$ cat config.mk
export PLATFORM = ihp-sg13g2
export DESIGN_NAME = fetch_stage
export DESIGN_NICKNAME = d
export VERILOG_FILES = /design/src/rtl/mips_pkg.sv /design/src/rtl/branch_target_calc.sv /design/src/rtl/fetch_stage.sv
export SDC_FILE = /design/constraint.sdc
export NUM_CORES = 1
export LEC_CHECK = 0
export BUFFER_PORTS_ARGS = -buffer_cell sg13g2_buf_2
export CAP_MARGIN = 30
export CELL_PAD_IN_SITES_DETAIL_PLACEMENT = 0
export CELL_PAD_IN_SITES_GLOBAL_PLACEMENT = 2
export CORE_MARGIN = 20
export CORE_UTILIZATION = 40
export DETAILED_ROUTE_END_ITERATION = 10
export GPL_TIMING_DRIVEN = 1
export PLACE_DENSITY_LB_ADDON = 0.1
export SKIP_CTS_REPAIR_TIMING = 1
export SLEW_MARGIN = 20
export SYNTH_ARGS = -nofsm -noshare
export SYNTH_HDL_FRONTEND = slang
export SYNTH_SLANG_ARGS = --single-unit
$ cat constraint.sdc
create_clock -name clk -period 5.6 [get_ports clk]
set_clock_uncertainty 0.15 [all_clocks]
set_input_delay 0.28 -clock clk [delete_from_list [all_inputs] [get_ports clk]]
set_output_delay 0.28 -clock clk [all_outputs]
set_load 0.03 [all_outputs]
$ cat src/rtl/mips_pkg.sv
// Shared MIPS pipeline definitions: instruction width, NOP encoding and
// the fetch-stage state encoding.
package mips_pkg;

   localparam int INSTR_W = 32;

   // All-zero word is SLL $0,$0,0, the canonical MIPS NOP
   localparam logic [INSTR_W-1:0] NOP_INSTR = '0;

   typedef enum logic [1:0] {
      FETCH = 2'd0,
      HOLD  = 2'd1,
      DRAIN = 2'd2
   } fetch_state_t;

endpackage

$ cat src/rtl/branch_target_calc.sv
// Combinational redirect target generation for J/JAL, JR and taken
// BEQ/BNE, resolved against the IF/ID pc+4 with priority jr > jump > branch.
module branch_target_calc #(
   parameter int ADDR_W = 32
) (
   input  logic              jump,
   input  logic              jr,
   input  logic              branch_taken,
   input  logic [ADDR_W-1:0] pc4,
   input  logic [25:0]       instr_index,
   input  logic [ADDR_W-1:0] jr_target,
   input  logic [15:0]       branch_offset,
   output logic              redirect,
   output logic [ADDR_W-1:0] target
);

   logic [ADDR_W-1:0] offset_ext;
   logic [ADDR_W-1:0] jump_addr;
   logic [ADDR_W-1:0] branch_addr;
   logic [ADDR_W-1:0] jr_addr;

   // Word offset shifted left by two and sign-extended to address width
   assign offset_ext[1:0] = 2'b00;
   generate
      for (genvar gi = 0; gi < ADDR_W - 2; gi++) begin : g_sext
         if (gi < 16) begin : g_low
            assign offset_ext[gi+2] = branch_offset[gi];
         end else begin : g_sign
            assign offset_ext[gi+2] = branch_offset[15];
         end
      end
   endgenerate

   // Jump keeps the top region bits of the delay-slot-free pc+4
   assign jump_addr   = {pc4[ADDR_W-1:28], instr_index, 2'b00};
   assign branch_addr = pc4 + offset_ext;
   // Force word alignment so imem_addr never carries stray low bits
   assign jr_addr     = {jr_target[ADDR_W-1:2], 2'b00};

   assign redirect = jr | jump | branch_taken;

   // Priority select of the redirect target
   always_comb begin
      target = branch_addr;
      if (jr) begin
         target = jr_addr;
      end else if (jump) begin
         target = jump_addr;
      end
   end

endmodule

$ cat src/rtl/fetch_stage.sv
// Instruction fetch stage: owns the PC, drives instruction memory requests,
// and holds the IF/ID register feeding decode. Handles decode stalls via a
// one-entry HOLD buffer and squashes obsolete in-flight fetches via DRAIN.
module fetch_stage
   import mips_pkg::*;
#(
   parameter int                ADDR_W   = 32,
   parameter logic [ADDR_W-1:0] RESET_PC = '0
) (
   input  logic               clk,
   input  logic               rst_n,
   input  logic               stall,
   input  logic               jump,
   input  logic               jr,
   input  logic               branch_taken,
   input  logic [25:0]        instr_index,
   input  logic [ADDR_W-1:0]  jr_target,
   input  logic [15:0]        branch_offset,
   output logic               imem_en,
   output logic [ADDR_W-1:0]  imem_addr,
   input  logic [INSTR_W-1:0] imem_rdata,
   input  logic               imem_ack,
   output logic [INSTR_W-1:0] if_id_instr,
   output logic [ADDR_W-1:0]  if_id_pc4,
   output logic               if_id_valid
);

   localparam logic [ADDR_W-1:0] WORD_BYTES = ADDR_W'(4);

   fetch_state_t       state_reg, state_next;
   logic [ADDR_W-1:0]  pc_reg, pc_next;
   logic [ADDR_W-1:0]  saved_target_reg, saved_target_next;
   logic [INSTR_W-1:0] buf_instr_reg, buf_instr_next;
   logic [ADDR_W-1:0]  buf_pc4_reg, buf_pc4_next;
   logic [INSTR_W-1:0] if_id_instr_reg, if_id_instr_next;
   logic [ADDR_W-1:0]  if_id_pc4_reg, if_id_pc4_next;
   logic               if_id_valid_reg, if_id_valid_next;

   logic               redirect_req;
   logic               redirect_accept;
   logic [ADDR_W-1:0]  redirect_target;
   logic [ADDR_W-1:0]  pc_plus4;

   branch_target_calc #(
      .ADDR_W (ADDR_W)
   ) u_target (
      .jump          (jump),
      .jr            (jr),
      .branch_taken  (branch_taken),
      .pc4           (if_id_pc4_reg),
      .instr_index   (instr_index),
      .jr_target     (jr_target),
      .branch_offset (branch_offset),
      .redirect      (redirect_req),
      .target        (redirect_target)
   );

   // Decode only steers fetch when it is actually advancing
   assign redirect_accept = redirect_req & ~stall;
   assign pc_plus4        = pc_reg + WORD_BYTES;

   assign imem_addr   = pc_reg;
   assign if_id_instr = if_id_instr_reg;
   assign if_id_pc4   = if_id_pc4_reg;
   assign if_id_valid = if_id_valid_reg;

   // Next-state, datapath and request-enable decode
   always_comb begin
      state_next        = state_reg;
      pc_next           = pc_reg;
      saved_target_next = saved_target_reg;
      buf_instr_next    = buf_instr_reg;
      buf_pc4_next      = buf_pc4_reg;
      if_id_instr_next  = if_id_instr_reg;
      if_id_pc4_next    = if_id_pc4_reg;
      if_id_valid_next  = if_id_valid_reg;
      imem_en           = rst_n && (state_reg != HOLD);

      case (state_reg)
         FETCH: begin
            if (stall) begin
               // Park the returning word; IF/ID is frozen by decode
               if (imem_ack) begin
                  buf_instr_next = imem_rdata;
                  buf_pc4_next   = pc_plus4;
                  pc_next        = pc_plus4;
                  state_next     = HOLD;
               end
            end else if (redirect_accept) begin
               if_id_valid_next = 1'b0;
               if_id_instr_next = NOP_INSTR;
               if (imem_ack) begin
                  pc_next = redirect_target;
               end else begin
                  // Request still outstanding: wait it out before retargeting
                  saved_target_next = redirect_target;
                  state_next        = DRAIN;
               end
            end else if (imem_ack) begin
               if_id_instr_next = imem_rdata;
               if_id_pc4_next   = pc_plus4;
               if_id_valid_next = 1'b1;
               pc_next          = pc_plus4;
            end else begin
               if_id_valid_next = 1'b0;
            end
         end

         HOLD: begin
            if (!stall) begin
               state_next = FETCH;
               if (redirect_accept) begin
                  if_id_valid_next = 1'b0;
                  if_id_instr_next = NOP_INSTR;
                  pc_next          = redirect_target;
               end else begin
                  if_id_instr_next = buf_instr_reg;
                  if_id_pc4_next   = buf_pc4_reg;
                  if_id_valid_next = 1'b1;
               end
            end
         end

         DRAIN: begin
            // Stale response is swallowed; nothing real reaches decode
            if_id_valid_next = 1'b0;
            if (imem_ack) begin
               pc_next    = saved_target_reg;
               state_next = FETCH;
            end
         end

         default: begin
            state_next = FETCH;
         end
      endcase
   end

   // State and pipeline registers with synchronous active-low reset
   always_ff @(posedge clk) begin
      if (!rst_n) begin
         state_reg        <= FETCH;
         pc_reg           <= RESET_PC;
         saved_target_reg <= RESET_PC;
         buf_instr_reg    <= NOP_INSTR;
         buf_pc4_reg      <= '0;
         if_id_instr_reg  <= NOP_INSTR;
         if_id_pc4_reg    <= '0;
         if_id_valid_reg  <= 1'b0;
      end else begin
         state_reg        <= state_next;
         pc_reg           <= pc_next;
         saved_target_reg <= saved_target_next;
         buf_instr_reg    <= buf_instr_next;
         buf_pc4_reg      <= buf_pc4_next;
         if_id_instr_reg  <= if_id_instr_next;
         if_id_pc4_reg    <= if_id_pc4_next;
         if_id_valid_reg  <= if_id_valid_next;
      end
   end

endmodule

==> metrics.txt, run 1 <==
CP Launch Point if_id_pc4[3]$_SDFFE_PN0P_; Die Width 279.6 microns; setup total negative slack 0 ns; DRC 0; Pins Over Slew Limit 0; Final Cycle Share 49.54%; Mapped Cells 1,624; Metal2 WL between 30,000 and 40,000 microns; wire length per cell 27.57 microns; HPWL Detailed 46,340 microns; post-synthesis cell type count 33; CP max-delay cell o21ai_1; Static Leak 1863 nW; max-fanout violation count 1; CTS clk-pin slew, worst paths 0.03 ns; min Tclk post-route 2.774 ns; clock sinks 195; Data required, critical path between 5 and 6 ns; Hold Path Class in -> reg; Yosys warning total 1; PD cells 135.8 mW/mm^2; most used cell, CP a221oi_1; worst-case clock buffer depth 3; GRT Residual Overflow 0; failing checks max-fanout violations; RSZ-0062 raised after global routing no; Ports between 200 and 250; Tapcells 0; PnR Total Power 3.785 mW; status complete, but fails checks; endpoints failing setup 0; area grow syn2layout 21.35%; die span in y 279.6 microns; n_diodes 0; Crit. End Element flop; Worst Hold Depth 5; RD Place Congestion 0.5121; vias in the first global route between 10,000 and 15,000; Synth Area per Inst 14.14 sq um; crit start category flop; TritonCTS buffer count 49; f_max 360.5 MHz; clk root buf buf_8; vias per cell ~5.7; drt total wl 57,510 microns; CP max FO 8; layout cell share with drive strength beyond 1 about 13%; CTS tree done; CP Cell Sequence a22oi_1 -> or2_1 -> a221oi_1 -> a221oi_1 -> o21ai_1 -> a21o_1 -> nand4_1 -> xor2_1 -> nand2b_1 -> a21oi_1; largest net degree at the start of global routing 17; initial antenna violation count 0; Final Hold Vio Count 0; Metal4 wire len 1210 microns; total track usage 9.538%; violation count after the first detailed-route iteration 554; global-route wire length before repair a little under 90,000 microns; uppermost layer routed Metal5; vias 11,940; Peak supply drop 0.002252 V; htree depth 5; Placement Setup Slack approximately 2.6 ns; Yosys reg bits about 200; Setup WS post-layout around 2.8 ns; reg2reg path depth 10; R2R Path Start if_id_pc4[3]$_SDFFE_PN0P_; antenna-violating nets left 0; Final nets 2,198; 1st-pass router iterations 4; Worst Min Path Start imem_rdata[6]; Crit path largest cell delay approximately 0.45 ns; Slew headroom 74.27%; clock latency on the worst-skew pair 0.38 ns; total die area 0.07818 sq mm; cell area after synthesis 0.02296 sq mm; Metal3 Wirelength 25,920 microns; initial core utilization 40.99%; register area share after synthesis 41.60%; crit path DAT 2.87 ns; Port Buffer Count 208; Filler cells about 3,500; Core ar. roughly 0.056 sq mm; site row count 62; worst slew pin tran 0.6451 ns; MaxCap Viol Count 0; critical path class reg -> reg
-- worst max-delay path, delay by kind of cell (launching register included) --
kind | cells | cell delay, ns
and+or+nand+nor | 3 | 0.49
AOI/OAI and AO/OA | 6 | 1.61
DFF | 1 | 0.23
xor gates and xnor gates | 1 | 0.17
-- layout by cell type, fill, tap and decap left out, drive strengths merged, types with 14 or more instances in the layout --
| cell | n |
|---|---|
| buf | 418 |
| a21oi | 233 |
| nor2 | 210 |
| dfrbpq | 195 |
| tiehi | 195 |
| nand2 | 131 |
| o21ai | 112 |
| and2 | 106 |
| xnor2 | 67 |
| nor3 | 58 |
| nand3 | 49 |
| nand2b | 39 |
| mux2 | 37 |
| a221oi | 33 |
| xor2 | 33 |
| inv | 28 |
| nand4 | 24 |
| a22oi | 21 |
| or2 | 18 |
| dlygate4sd3 | 18 |
| a21o | 15 |
| nor2b | 14 |
-- final cells by class --
cell class                      instances  area, sq um  area share, %
Clock buffer                           49         1504          5.397
Clock inverter                          3        16.33        0.05860
Inverter                               25        137.9         0.4948
Multi-Input combinational cell       1232        11890          42.67
Sequential cell                       195         9553          34.28
Tie cell                              195         1415          5.078
Timing Repair Buffer                  387         3349          12.02
-- final timing paths --
check,endpoint,slack (ns)
max,imem_addr[31]$_SDFFE_PN0P_,2.83
max reg2reg,imem_addr[31]$_SDFFE_PN0P_,2.83
min reg2reg,if_id_instr[27]$_SDFFE_PN0P_,0.15
min,if_id_instr[6]$_SDFFE_PN0P_,0.02
-- cell usage after synthesis (all sizes together) --
cell type  number  area (sq um)
and3           10         127.0
mux2           37         671.3
a21oi         233          2114
a221oi         33         479.0
nand3          49         444.5
and2          106         961.6
nand3b          5         63.50
tiehi           1         7.258
nor2b          14         127.0
xor2           33         479.0
nand2b         39         353.8
buf           171          1375
nor4           10         119.8
nand4          24         261.3
inv            25         137.9
or3             1         12.70
nor2          210          1524
nand2         131         954.4
a21o           15         190.5
nor3           58         540.7
o21ai         112          1016
a22oi          21         227.8
xnor2          67         972.5
or2            18         163.3
or4             2         29.03
dfrbpq        195          9553
and4            4         58.06
-- power by group --
part / switching [mW] / total [mW] / internal [mW]
Combinational: 0.284 / 0.459 / 0.175
Sequential: 0.0485 / 2.03 / 1.98
Clock: 0.443 / 1.29 / 0.850
-- stage by stage --
stage                     hold slack, ns  instances  util [%]  area (sq um)
after detailed placement          0.1366       2016     46.51         26050
final                            0.02289       2086     49.74         27870
after CTS                       -0.09736       2068     49.22         27570
after global routing            0.001238       2086     49.74         27870
after global placement            0.1297       2016     46.51         26050
after floorplan                   0.1172       1818         -         24370
-- logic make-up (layout without fill, tap and decap cells) --
| kind of cell | Yosys count | after routing | share of synthesized area [%] |
|---|---|---|---|
| buf+inv | 196 | 464 | 6.589 |
| flops | 195 | 195 | 41.60 |
| compound gates | 414 | 414 | 17.54 |
| mux | 37 | 37 | 2.923 |
| other cells | 1 | 195 | 0.03160 |
| simple gates | 681 | 681 | 25.00 |
| xor+xnor | 100 | 100 | 6.321 |
-- per-layer routing --
metal   global-route usage, %  vias to the layer above
Metal5                      0                        -
Metal4                0.07720                        4
Metal3                  15.78                      168
Metal2                  23.01                     5399
Metal1                      -                     6371
Note: power is estimated with default switching activity, not from simulation.
==> run 2, diff against run 1 <==
- CORE_UTILIZATION: 40 -> 37
- clock period: 5.6 -> 2.8 ns (I/O delays scaled with it)
==> run 2 against run 1 <==
Net effect:
- the run ends with negative hold slack, max-fanout violations unresolved
- via count grew 1.7%
- die area up 6.9%
- combinational power up 110%
- sequential share of layout area decreased by 0.91 points
- critical path type unchanged
- critical endpoint is now imem_addr[27]$_SDFFE_PN0P_
- highest routed layer is now Metal4
==> metrics.txt, run 2 (synthesized netlist as in run 1, its figures left out) <==
status complete, but fails checks; failing checks negative hold slack, max-fanout violations; TritonCTS buffer count 49 (unchanged); Final Hold Vio Count 2 (+2); worst slew pin tran 0.6419 ns (-0.003135 ns); clock sinks 195 (unchanged); Psw 1.568 mW (+100%); clk root buf buf_8; drt total wl 60,150 microns (+4.6%); HPWL Detailed 48,490 microns (+4.6%); CTS clk-pin slew, worst paths 0.03 ns (about the same); crit path DAT 2.57 ns (-0.30 ns); f_max 403.3 MHz (+12%); Final Cycle Share 88.56% (+39 points); GRT Residual Overflow 0 (unchanged); Static Leak 2157 nW (+16%); Logic pwr share 12.7% (+0.6 points); clock power share 34.0% (-0.2 points); RD Place Congestion 0.5469 (+6.8%); site row count 65 (+4.8%); Pins Over Slew Limit 0 (unchanged); violation count after the first detailed-route iteration 643 (+16%); die span in y 289.1 microns (+3.4%); setup total negative slack 0 ns (unchanged); Crit. End Element flop; Port Buffer Count 208 (unchanged); Filler cells 3,802 (+9.3%); vias in the first global route 12,400 (+0.26%); Data required, critical path 2.89 ns (-2.80 ns); MaxCap Viol Count 0 (unchanged); endpoints failing setup 0 (unchanged); commonest non-fill, non-tap cell in the layout a21oi_1; min Tclk post-route 2.480 ns (-0.2943 ns); vias 12,140 (+1.7%); initial core utilization 37.59% (-3.4 points); global-route wire length before repair 89,500 microns (+3.3%); share of power burned in registers 53.3% (-0.4 points); max-fanout violation count 1 (unchanged); Switching Share 20.58% (+0.075 points); htree depth 5 (unchanged); Final nets 2,249 (+2.3%); Peak supply drop 0.006083 V (+170%); wire length per cell 28.15 microns (+2.1%); Slew headroom 74.40% (+0.12 points); Die Width 289.1 microns (+3.4%); PD cells 266.2 mW/mm^2 (+96%); worst-case clock buffer depth 3 (unchanged); DRC 0 (unchanged); total die area 0.08360 sq mm (+6.9%); commonest non-fill, non-tap cells in the layout a21oi_1, buf_2, nor2_1, dfrbpq_1, tiehi; CP max FO 7 (-1); area grow syn2layout 24.67%; vias per cell 5.681 (-0.76%); P_int 6.051 mW (+100%); largest net degree at the start of global routing 17 (unchanged); total track usage 9.294% (-0.24 points); Core ar. 0.06109 sq mm (+9.0%); Ports 211 (unchanged); crit start category flop; CTS tree done; 1st-pass router iterations 4 (unchanged); critical path class reg -> reg; Tapcells 0 (unchanged); antenna-violating nets left 0 (unchanged); Hold Path Class in -> reg; initial antenna violation count 0 (unchanged); n_diodes 0 (unchanged); Placement Setup Slack 0.3104 ns (-2.295 ns); Setup WS post-layout 0.3203 ns (-2.506 ns); layout cell share with drive strength beyond 1 12.63% (+0.075 points); hold slack -0.01308 ns (-0.03597 ns); clock latency on the worst-skew pair 0.38 ns (about the same); RSZ-0062 raised after global routing no
[run 2: worst paths after layout]
kind / slack [ns] / cells after the start / to / startpoint
worst max-delay path: 0.32 / 10 / imem_addr[27]$_SDFFE_PN0P_ / if_id_pc4[3]$_SDFFE_PN0P_
worst min-delay path: -0.01 / 5 / saved_target_reg[23]$_SDFFE_PN0P_ / instr_index[21]
worst max register to register: 0.32 / 10 / imem_addr[27]$_SDFFE_PN0P_ / if_id_pc4[3]$_SDFFE_PN0P_
worst min register to register: 0.14 / 2 / saved_target_reg[23]$_SDFFE_PN0P_ / saved_target_reg[23]$_SDFFE_PN0P_
[run 2: area by class of cell]
type | instances | area [sq um] | share of cell area (%)
Timing Repair Buffer | 438 | 4111 | 14.36
Clock buffer | 49 | 1504 | 5.254
Sequential cell | 195 | 9553 | 33.37
Tie cell | 195 | 1415 | 4.943
Inverter | 25 | 137.9 | 0.4817
Clock inverter | 3 | 16.33 | 0.05704
Multi-Input combinational cell | 1232 | 11890 | 41.54
[run 2: routing by layer]
metal	global-route usage (%)	vias to the layer above	wire length [microns]
Metal1	-	6484	-
Metal2	23.15	5495	32520
Metal3	14.81	162	26480
Metal4	0.05629	0	1142
Metal5	0	-	0
[run 2: power groups by stage]
stage | sequential, mW | clock, mW | combinational, mW
2_1_floorplan | 4.11 | 0 | 0.573
6_report | 4.06 | 2.59 | 0.966
3_3_place_gp | 4.10 | 0 | 0.914
3_5_place_dp | 4.10 | 0 | 0.918
5_1_grt | 4.08 | 2.76 | 1.08
4_1_cts | 4.06 | 2.64 | 0.923
[run 2: critical path, stage by stage, from the launching register on]
cell and delay (ns):
dfrbpq_1 0.23, a22oi_1 0.11, or2_1 0.15, a221oi_1 0.29, a221oi_1 0.24, o21ai_1 0.40
nand4_1 0.19, o21ai_1 0.11, xor2_1 0.10, a221oi_1 0.25, a21oi_1 0.12
[run 2: through the flow]
| step | cell area, sq um | std cells | power [mW] | utilization, % |
|---|---|---|---|---|
| floorplan | 24370 | 1818 | 4.682 | - |
| global placement | 26150 | 2026 | 5.011 | 42.80 |
| detailed placement | 26150 | 2026 | 5.018 | 42.80 |
| CTS | 27670 | 2078 | 7.629 | 45.29 |
| global route | 28630 | 2137 | 7.917 | 46.86 |
| finish | 28630 | 2137 | 7.621 | 46.86 |
==> run 3, diff against run 2 <==
- PLACE_DENSITY_LB_ADDON: 0.1 -> 0.05
==> run 3 against run 2 <==
Net effect:
- the run still ends with negative hold slack, max-fanout violations unresolved
- total power about the same
- cell area decreased by 0.17%
- die area unchanged
- core utilization decreased by 0.080 points
- hold slack improved by 0.0056 ns
- critical path depth increased by 1
- first-iteration DRC count decreased by 5.8%
- sequential share of layout area increased by 0.057 points
- register-to-register slack got worse by 0.05 ns
- largest cell class unchanged
- largest power group unchanged
- highest routed layer is now Metal5
==> metrics.txt, run 3 (synthesized netlist as in run 1, its figures left out) <==
violation count after the first detailed-route iteration 606 (-5.8%); htree depth 5 (unchanged); RD Place Congestion 0.5515 (+0.84%); Peak supply drop 0.004628 V (-24%); Crit path largest cell delay 0.43 ns (+0.03 ns); Crit. End Element flop; CP max-delay cell a221oi_1; drt total wl 60,160 microns (about the same); min Tclk post-route 2.528 ns (+0.04814 ns); RSZ-0062 raised after global routing no; Port Buffer Count 208 (unchanged); Data required, critical path 2.90 ns (about the same); HPWL Detailed 49,060 microns (+1.2%); Die Width 289.1 microns (unchanged); clk root buf buf_8; Worst Path Buf+Inv 1 (+1); worst-case clock buffer depth 3 (unchanged); commonest non-fill, non-tap cell in the layout a21oi_1; clock latency on the worst-skew pair 0.38 ns (about the same); Final nets 2,249 (unchanged); commonest non-fill, non-tap cells in the layout a21oi_1, buf_2, nor2_1, dfrbpq_1, tiehi; layout cell share with drive strength beyond 1 12.63% (unchanged); site row count 65 (unchanged); crit path DAT 2.63 ns (+0.06 ns); CTS clk-pin slew, worst paths 0.03 ns (about the same); failing checks negative hold slack, max-fanout violations; Static Leak 2137 nW (-0.92%); vias per cell 5.657 (-0.43%); delay-heaviest family, CP compound AO/OA/AOI/OAI gates; Metal2 WL 33,190 microns (+2.0%); CP Cell Sequence nor2_1 -> o21ai_1 -> or2_1 -> a221oi_1 -> o21ai_1 -> buf_1 -> nand4_1 -> nand4_1 -> xor2_1 -> nand2b_1 -> a21oi_1; wire length per cell 28.15 microns (about the same); multi-input logic area 0.01189 sq mm (unchanged); n_diodes 0 (unchanged); initial antenna violation count 0 (unchanged); total die area 0.08360 sq mm (unchanged); Pins Over Slew Limit 0 (unchanged); clock sinks 195 (unchanged); FF/Latch Area 0.009553 sq mm (unchanged); vias 12,090 (-0.43%); Tapcells 0 (unchanged); Slew headroom 75.67% (+1.3 points); critical path class reg -> reg; Filler cells 3,868 (+1.7%); CTS tree done; f_max 395.6 MHz (-1.9%); crit start category flop; CP max FO 7 (unchanged); endpoints failing setup 0 (unchanged); worst slew pin tran 0.6102 ns (-0.03178 ns); Final Cycle Share 90.28% (+1.7 points); PD cells 266.6 mW/mm^2 (+0.17%); Final Non-Filler Cells 2,137 (unchanged); die span in y 289.1 microns (unchanged); placed insts 2,032 (+0.30%); largest net degree at the start of global routing 17 (unchanged); antenna-violating nets left 0 (unchanged); setup total negative slack 0 ns (unchanged); hold slack -0.007476 ns (+0.005608 ns); Core ar. 0.06109 sq mm (unchanged); MaxCap Viol Count 0 (unchanged); Ports 211 (unchanged); Final Hold Vio Count 3 (+1); GRT Residual Overflow 0 (unchanged); global-route wire length before repair 89,640 microns (+0.16%); max-fanout violation count 1 (unchanged); Hold Path Class in -> reg; 1st-pass router iterations 4 (unchanged); Metal3 Wirelength 25,730 microns (-2.8%); TritonCTS buffer count 49 (unchanged); DRC 0 (unchanged); vias in the first global route 12,380 (-0.13%); initial core utilization 37.59% (unchanged); status complete, but fails checks; Metal4 wire len 1200 microns (+5.1%); area grow syn2layout 24.45%; total track usage 9.270% (-0.024 points)
run 3: layout make-up:
cell class	count	share of cell area [%]
Multi-Input combinational cell	1232	41.61
Sequential cell	195	33.42
Timing Repair Buffer	438	14.21
Clock buffer	49	5.263
Tie cell	195	4.952
Inverter	25	0.4825
Clock inverter	3	0.05714
run 3: worst reg2reg max path, stage delays in order, from the launching register on:
cell and delay [ns]:
dfrbpq_1 0.24, nor2_1 0.20, o21ai_1 0.11, or2_1 0.11
a221oi_1 0.43, o21ai_1 0.33, buf_1 0.15, nand4_1 0.06
nand4_1 0.23, xor2_1 0.19, nand2b_1 0.12, a21oi_1 0.08
run 3: metrics by stage:
stage	power [mW]	cell area (sq um)	hold WS (ns)	setup slack, ns	util, %
2_1_floorplan	4.682	24370	0.09576	0.6164	-
3_3_place_gp	5.023	26190	0.1323	0.2986	42.88
3_5_place_dp	5.028	26190	0.1357	0.2937	42.88
4_1_cts	7.636	27720	-0.2520	0.2859	45.37
5_1_grt	7.913	28580	0.001644	0.08191	46.78
6_report	7.621	28580	-0.007476	0.2721	46.78
run 3: path summary, 6_finish.rpt:
path,from,end,slack (ns),depth (start not counted)
max reg2reg,if_id_pc4[11]$_SDFFE_PN0P_,imem_addr[31]$_SDFFE_PN0P_,0.27,11
max,if_id_pc4[11]$_SDFFE_PN0P_,imem_addr[31]$_SDFFE_PN0P_,0.27,11
min,instr_index[21],saved_target_reg[23]$_SDFFE_PN0P_,-0.007,5
min reg2reg,saved_target_reg[23]$_SDFFE_PN0P_,saved_target_reg[23]$_SDFFE_PN0P_,0.15,2
run 3: routing by layer:
metal / GRT usage [%] / up-vias / part of all wire (%)
Metal1: - / 6484 / -
Metal2: 23.60 / 5419 / 55
Metal3: 14.30 / 182 / 43
Metal4: 0.1535 / 4 / 2.0
Metal5: 0 / - / 0.062
run 3: power by group:
group	internal [mW]	switching, mW
logic	0.381	0.589
clock network	1.70	0.884
registers	3.97	0.0988
